===== src/rtl/sat_counter.sv =====
`default_nettype none
// +-----------------------------------------------------------------------+
// | sat_counter: increment-on-strobe counter that sticks at all-ones      |
// | Revision: 1.0                                                         |
// +-----------------------------------------------------------------------+
module sat_counter #(
   parameter int W = 8
) (
   input  logic         clk,
   input  logic         rst,
   input  logic         inc,
   output logic [W-1:0] count
);

   logic [W-1:0] r_count;

   always_ff @(posedge clk) begin
      if (rst) begin
         r_count <= '0;
      end else if (inc && (r_count != '1)) begin
         r_count <= r_count + W'(1);
      end
   end

   assign count = r_count;

endmodule
`default_nettype wire


===== config.mk =====
export PLATFORM = asap7
export DESIGN_NAME = sat_counter
export DESIGN_NICKNAME = d
export VERILOG_FILES = /design/src/rtl/sat_counter.sv
export SDC_FILE = /design/constraint.sdc
export NUM_CORES = 1
export LEC_CHECK = 0
export ABC_CLOCK_PERIOD_IN_PS = 170
export BUFFER_PORTS_ARGS = -buffer_cell BUFx2_ASAP7_75t_R
export CAP_MARGIN = 0
export CORE_AREA = 1.5 1.5 5.6 5.8
export CORNER = BC
export DETAILED_ROUTE_END_ITERATION = 6
export DIE_AREA = 0 0 7.1 7.3
export PLACE_DENSITY_LB_ADDON = 0.25
export SLEW_MARGIN = 20
export SYNTH_ARGS = -nofsm -noshare
export SYNTH_HDL_FRONTEND = slang
export SYNTH_SLANG_ARGS = --single-unit

===== constraint.sdc =====
# times in ps, capacitances in fF
create_clock -name clk -period 170 [get_ports clk]
set_input_delay 51 -clock clk [delete_from_list [all_inputs] [get_ports clk]]
set_output_delay 51 -clock clk [all_outputs]
set_load 2 [all_outputs]

==> results of run 1 <==
-- logic make-up (layout without fill, tap and decap cells) --
family,count (synthesis),count (layout)
and+or+nand+nor,16,16
xor gates and xnor gates,1,1
buffers and inverters,11,28
AOI/OAI and AO/OA,9,9
DFF,8,8
-- worst max-delay path by stage --
stage               endpoint  startpoint  slack [ps]
global route        count[5]    count[5]           5
finish              count[5]    count[5]          10
global placement    count[6]         inc           8
detailed placement  count[6]         inc           8
CTS                 count[5]    count[5]           9
floorplan           count[6]    count[3]           7
-- worst max-delay path, cell delays in order, from the launching register on --
cell      delay [ps]
DFFHQNx1          39
BUFx3             18
INVx1              8
BUFx2             16
-- cell usage in the layout (no fill, tap or decap) --
master and n:
BUFx2 13, INVx1 10, DFFHQNx1 8, BUFx3 5
NOR2x1 4, OR4x1 3, OA211x2 3, AND2x2 2
AOI211x1 2, AO21x1 2, AND3x1 2, OR3x1 2
AND4x1 1, XNOR2x2 1, OR4x2 1, NAND2x1 1
OAI21x1 1, AOI21x1 1
-- per-stage QoR --
stage | power (uW) | util (%) | instance area (um^2) | setup WS [ps]
2_1_floorplan | 84.4 | - | 5.60 | 6.81
3_3_place_gp | 88.9 | 46.1 | 7.57 | 8.05
3_5_place_dp | 88.8 | 46.1 | 7.57 | 7.65
4_1_cts | 134 | 47.5 | 7.79 | 9.46
5_1_grt | 138 | 47.5 | 7.79 | 5.40
6_report | 134 | 47.5 | 7.79 | 9.73
-- layer usage --
metal | GRT usage (%) | wire length (um) | vias up
M4 | 2.19 | 9 | 10
M5 | 2.12 | 6 | 0
M7 | 0 | 0 | -
M1 | - | - | 186
M3 | 4.73 | 42 | 20
M2 | 5.13 | 44 | 222
M6 | 0 | 0 | 0
-- cell type report --
| cell class | instances | area [um^2] |
|---|---|---|
| fill | 89 | 8.62 |
| multi-input combinational | 26 | 2.76 |
| sequential | 8 | 2.33 |
| timing repair buffer | 15 | 1.17 |
| tap | 30 | 0.875 |
| inverter | 10 | 0.437 |
| clock buffer | 3 | 0.219 |
-- power groups by stage --
stage / clock (uW) / sequential [uW] / combinational [uW]
after floorplan: 0 / 76.4 / 7.96
after global placement: 0 / 77.6 / 11.2
after detailed placement: 0 / 77.6 / 11.2
after CTS: 47.7 / 75.5 / 11.3
after global routing: 50.7 / 75.6 / 11.7
final: 47.3 / 75.5 / 11.1
==> run_results.csv, run 1 <==
group,metric,value,unit
clock_tree,cts_resized,0,
final_layout,final_cells,92,
yosys,synth_compound_area_share,19.8,%
floorplan,pin_count,11,
yosys,syn_area_per_cell,0.124,um^2
place,dp_cells,89,
grt,grt_usage,2.83,%
yosys,synth-seq-cells,8,
worst_setup_path,timing.rr.start,"count[4]",
floorplan,dieHeight,7.30,um
worst_setup_path,critPathKind,"reg -> out",
yosys,synth_area_leaders,"DFFHQNx1, INVx1, AOI211x1",
status,status,"finished clean",
worst_hold_path,worstHoldPathType,"in -> reg",
yosys,seq_area_frac_synth,41.7,%
worst_setup_path,end_kind,"primary output",
timing,fin_setup_tns,0,ps
yosys,synthCells,45,
timing,finalSetupViolCount,0,
final_layout,diodes,0,
clock_tree,clk_pin_slew,11,ps
clock_tree,h-tree-depth,1,
clock_tree,ctsLongestPathBuffers,2,
grt,grt_pass1_wl,173,um
floorplan,die_x,7.10,um
power,combPwrFrac,8.3,%
yosys,yosysMostFrequentCell,"INVx1",
worst_hold_path,hold_depth,2,
clock_tree,clock_latency,27,ps
job,cap_violations,0,
yosys,synth_commonest_cells,"INVx1, DFFHQNx1, NOR2x1, OA211x2, OR4x1",
power,p_per_area,17200,mW/mm^2
place,portBuffers,10,
grt,grt_max_degree,8,
worst_setup_path,worstPathRequired,119,ps
final_layout,nets,67,
place,gp_congestion,0.487,
power,sw_frac_of_total,23.9,%
floorplan,num_rows,15,
power,ir_drop,4.08,mV
drt,wl_per_cell,1.12,um
yosys,synth_warnings,1,
yosys,synth_nets,48,
yosys,yosys.area_share.adder,0,%
clock_tree,clock-root-buffer,"BUFx2",
yosys,synth.largest_area_cell,"DFFHQNx1",
power,intPower,102,uW
worst_setup_path,reg2reg_to,"count[0]",
power,p_leak,0.00472,uW
place,hpwl,84.9,um
final_layout,drive_gt1_share,40.3,%
clock_tree,cts.sinks,8,
power,p_sw,32.0,uW
timing,maxSlewHeadroom,86.0,%
timing,hold_ws,34.9,ps
worst_hold_path,min_to,"count[7]",
worst_setup_path,regToRegSetupSlack,17,ps
floorplan,fp.coreArea,16.4,um^2
clock_tree,cts_tree,"built",
timing,final_max_slew_viol_count,0,
final_layout,largest_reg_flops,8,
yosys,syn-cell-area,5.60,um^2
timing,final.min_clock_period,160,ps
power,p_clk_share,35.3,%
drt,ant_nets,0,
drt,drtIter0Drc,10,
clock_tree,postCtsSetupBuffers,0,
worst_setup_path,reg2reg_depth,4,
power,seqPwrFrac,56.4,%
yosys,ys.flop_type,"DFFHQNx1",
yosys,ys_types,17,
floorplan,dieArea,51.8,um^2
timing,fmax,6240,MHz
yosys,synth_top_cell_area_share,41.7,%
timing,rsz0062_at_grt,"false",
grt,grt.overflow.total,0,
drt,dr.pass1.iters,2,
yosys,synth-simple-area-share,26.6,%
timing,period_share,94.3,%
worst_setup_path,cp-start-kind,"register",
yosys,synth_comb_area_leader,"simple AND/OR/NAND/NOR gates",
clock_tree,numCtsBuffers,3,
worst_setup_path,cp_max_fo,4,
yosys,synth_xor_area_share,2.86,%
drt,viasPerCell,4.76,
clock_tree,cts_hold_buf,0,
timing,fin_worst_skew,1.31,ps
floorplan,start_util,34.1,%
worst_setup_path,cp.arrival,109,ps
drt,routed_wl,103,um
drt,via_count,438,
grt,first_global_vias,448,
timing,hold_violations,0,
drt,post-route-drc-count,0,
yosys,ys_async_sr_fraction,0,%
final_layout,area_growth,39.1,%
worst_hold_path,hold_start,"rst",
timing,worst_slew_pin_slew,44.8,ps
No activity file was read; power rests on OpenSTA's default activity.
==> inputs of run 2 (changes only) <==
--- a/config.mk
+++ b/config.mk
@@ -13,4 +13,5 @@
 export DETAILED_ROUTE_END_ITERATION = 6
 export DIE_AREA = 0 0 7.1 7.3
+export GPL_ROUTABILITY_DRIVEN = 0
 export PLACE_DENSITY_LB_ADDON = 0.25
 export SLEW_MARGIN = 20
==> constraint.sdc (replaced) <==
# times in ps, capacitances in fF
create_clock -name clk -period 170 [get_ports clk]
set_input_delay 17 -clock clk [delete_from_list [all_inputs] [get_ports clk]]
set_output_delay 17 -clock clk [all_outputs]
set_load 2 [all_outputs]
==> run_results.csv, run 2 (synthesis gave the netlist of run 1 again) <==
group,metric,value,unit
clock_tree,cts_hold_buf,0,
worst_hold_path,hold_depth,2,
worst_setup_path,cp-start-kind,"register",
timing,fin_setup_tns,0,ps
power,p_total,135,uW
timing,fmax,6510,MHz
drt,wl_m2,45,um
drt,via_count,430,
grt,grt_usage,2.89,%
place,portBuffers,10,
timing,maxSlewHeadroom,90.9,%
worst_setup_path,regToRegSetupSlack,16,ps
clock_tree,cts.sinks,8,
final_layout,area_growth,39.1,%
drt,viasPerCell,4.67,
timing,finalSetupViolCount,0,
clock_tree,clk_pin_slew,12,ps
clock_tree,h-tree-depth,1,
place,placedInstanceArea,7.57,um^2
clock_tree,clock_latency,28,ps
drt,post-route-drc-count,0,
place,hpwl,90.2,um
drt,dr.pass1.iters,2,
worst_setup_path,reg2reg_to,"count[6]",
status,status,"finished clean",
grt,grt_pass1_wl,176,um
drt,wl_m3,49,um
grt,grt_max_degree,6,
worst_hold_path,worstHoldPathType,"in -> reg",
timing,fin_worst_skew,1.30,ps
drt,wl_per_cell,1.17,um
floorplan,die_x,7.10,um
power,ir_drop,3.52,mV
clock_tree,ctsLongestPathBuffers,2,
grt,grt.overflow.total,0,
worst_setup_path,reg2reg_depth,4,
worst_setup_path,worstPathRequired,196,ps
floorplan,dieHeight,7.30,um
grt,first_global_vias,423,
clock_tree,numCtsBuffers,3,
final_layout,diodes,0,
final_layout,final_cells,92,
power,p_leak,0.00469,uW
worst_hold_path,hold_start,"rst",
drt,ant_nets,0,
final_layout,drive_gt1_share,40.3,%
worst_setup_path,end_kind,"register",
drt,routed_wl,108,um
clock_tree,postCtsSetupBuffers,0,
worst_setup_path,timing.rr.start,"count[4]",
floorplan,pin_count,11,
clock_tree,cts_resized,0,
power,p_per_area,17400,mW/mm^2
job,cap_violations,0,
final_layout,layout_common_cells,"BUFx2, INVx1, DFFHQNx1",
floorplan,fp.coreArea,16.4,um^2
timing,period_share,90.4,%
final_layout,largest_reg_flops,8,
worst_setup_path,cp_max_fo,4,
clock_tree,clock-root-buffer,"BUFx2",
drt,m4_length,8,um
timing,final_max_slew_viol_count,0,
place,dp_cells,89,
timing,worst_slew_pin_slew,29.1,ps
worst_setup_path,cp.arrival,180,ps
timing,hold_violations,0,
timing,rsz0062_at_grt,"false",
final_layout,nets,67,
clock_tree,cts_tree,"built",
timing,final.min_clock_period,154,ps
worst_hold_path,min_to,"count[7]",
drt,drtIter0Drc,10,
final_layout,finish.instance_area,7.79,um^2
final_layout,layout_commonest_cell,"BUFx2",
floorplan,num_rows,15,
floorplan,start_util,34.1,%
floorplan,dieArea,51.8,um^2
worst_setup_path,critPathKind,"reg -> reg",
run 2: cell counts in the layout (fill, tap and decap cells not counted):
Identical to the previous run, type by type.
run 2: critical path: stages (launching register included):
cell      delay [ps]
DFFHQNx1          44
OR3x1             23
OR4x1             34
OR3x1             26
OA211x2           23
run 2: metrics by stage:
| stage | utilization (%) | setup WS [ps] | hold slack, ps |
|---|---|---|---|
| 2_1_floorplan | - | 6.81 | 11.7 |
| 3_3_place_gp | 46.1 | 13.3 | 30.9 |
| 3_5_place_dp | 46.1 | 11.2 | 30.9 |
| 4_1_cts | 47.5 | 16.1 | 0.117 |
| 5_1_grt | 47.5 | 13.5 | 0.258 |
| 6_report | 47.5 | 16.4 | 0.128 |
run 2: worst max path at each step:
stage / startpoint / to / slack (ps) / depth (start not counted)
2_1_floorplan: count[3] / count[6] / 7 / 4
3_3_place_gp: count[4] / count[6] / 13 / 4
3_5_place_dp: count[4] / count[6] / 11 / 4
4_1_cts: count[4] / count[6] / 16 / 4
5_1_grt: count[4] / count[6] / 14 / 4
6_report: count[4] / count[6] / 16 / 4
run 2: layout make-up:
class	count	area [um^2]
Clock buffer	3	0.219
Fill cell	96	8.62
Inverter	10	0.437
Multi-Input combinational cell	26	2.76
Sequential cell	8	2.33
Tap cell	30	0.875
Timing Repair Buffer	15	1.17
run 2: report_power, final:
| part | switching, uW | internal [uW] | total, uW |
|---|---|---|---|
| Combinational | 7.02 | 5.90 | 12.9 |
| Sequential | 1.63 | 73.1 | 74.7 |
| Clock | 24.2 | 23.6 | 47.8 |
run 2: layer usage:
metal  GRT usage, %  vias to the layer above  share of wire (%)
M3             4.92                       18                 45
M2             5.63                      216                 42
M6                0                        0                  0
M4             1.70                       10                7.4
M1                -                      186                  -
M5             2.12                        0                4.6
M7                0                        -                  0
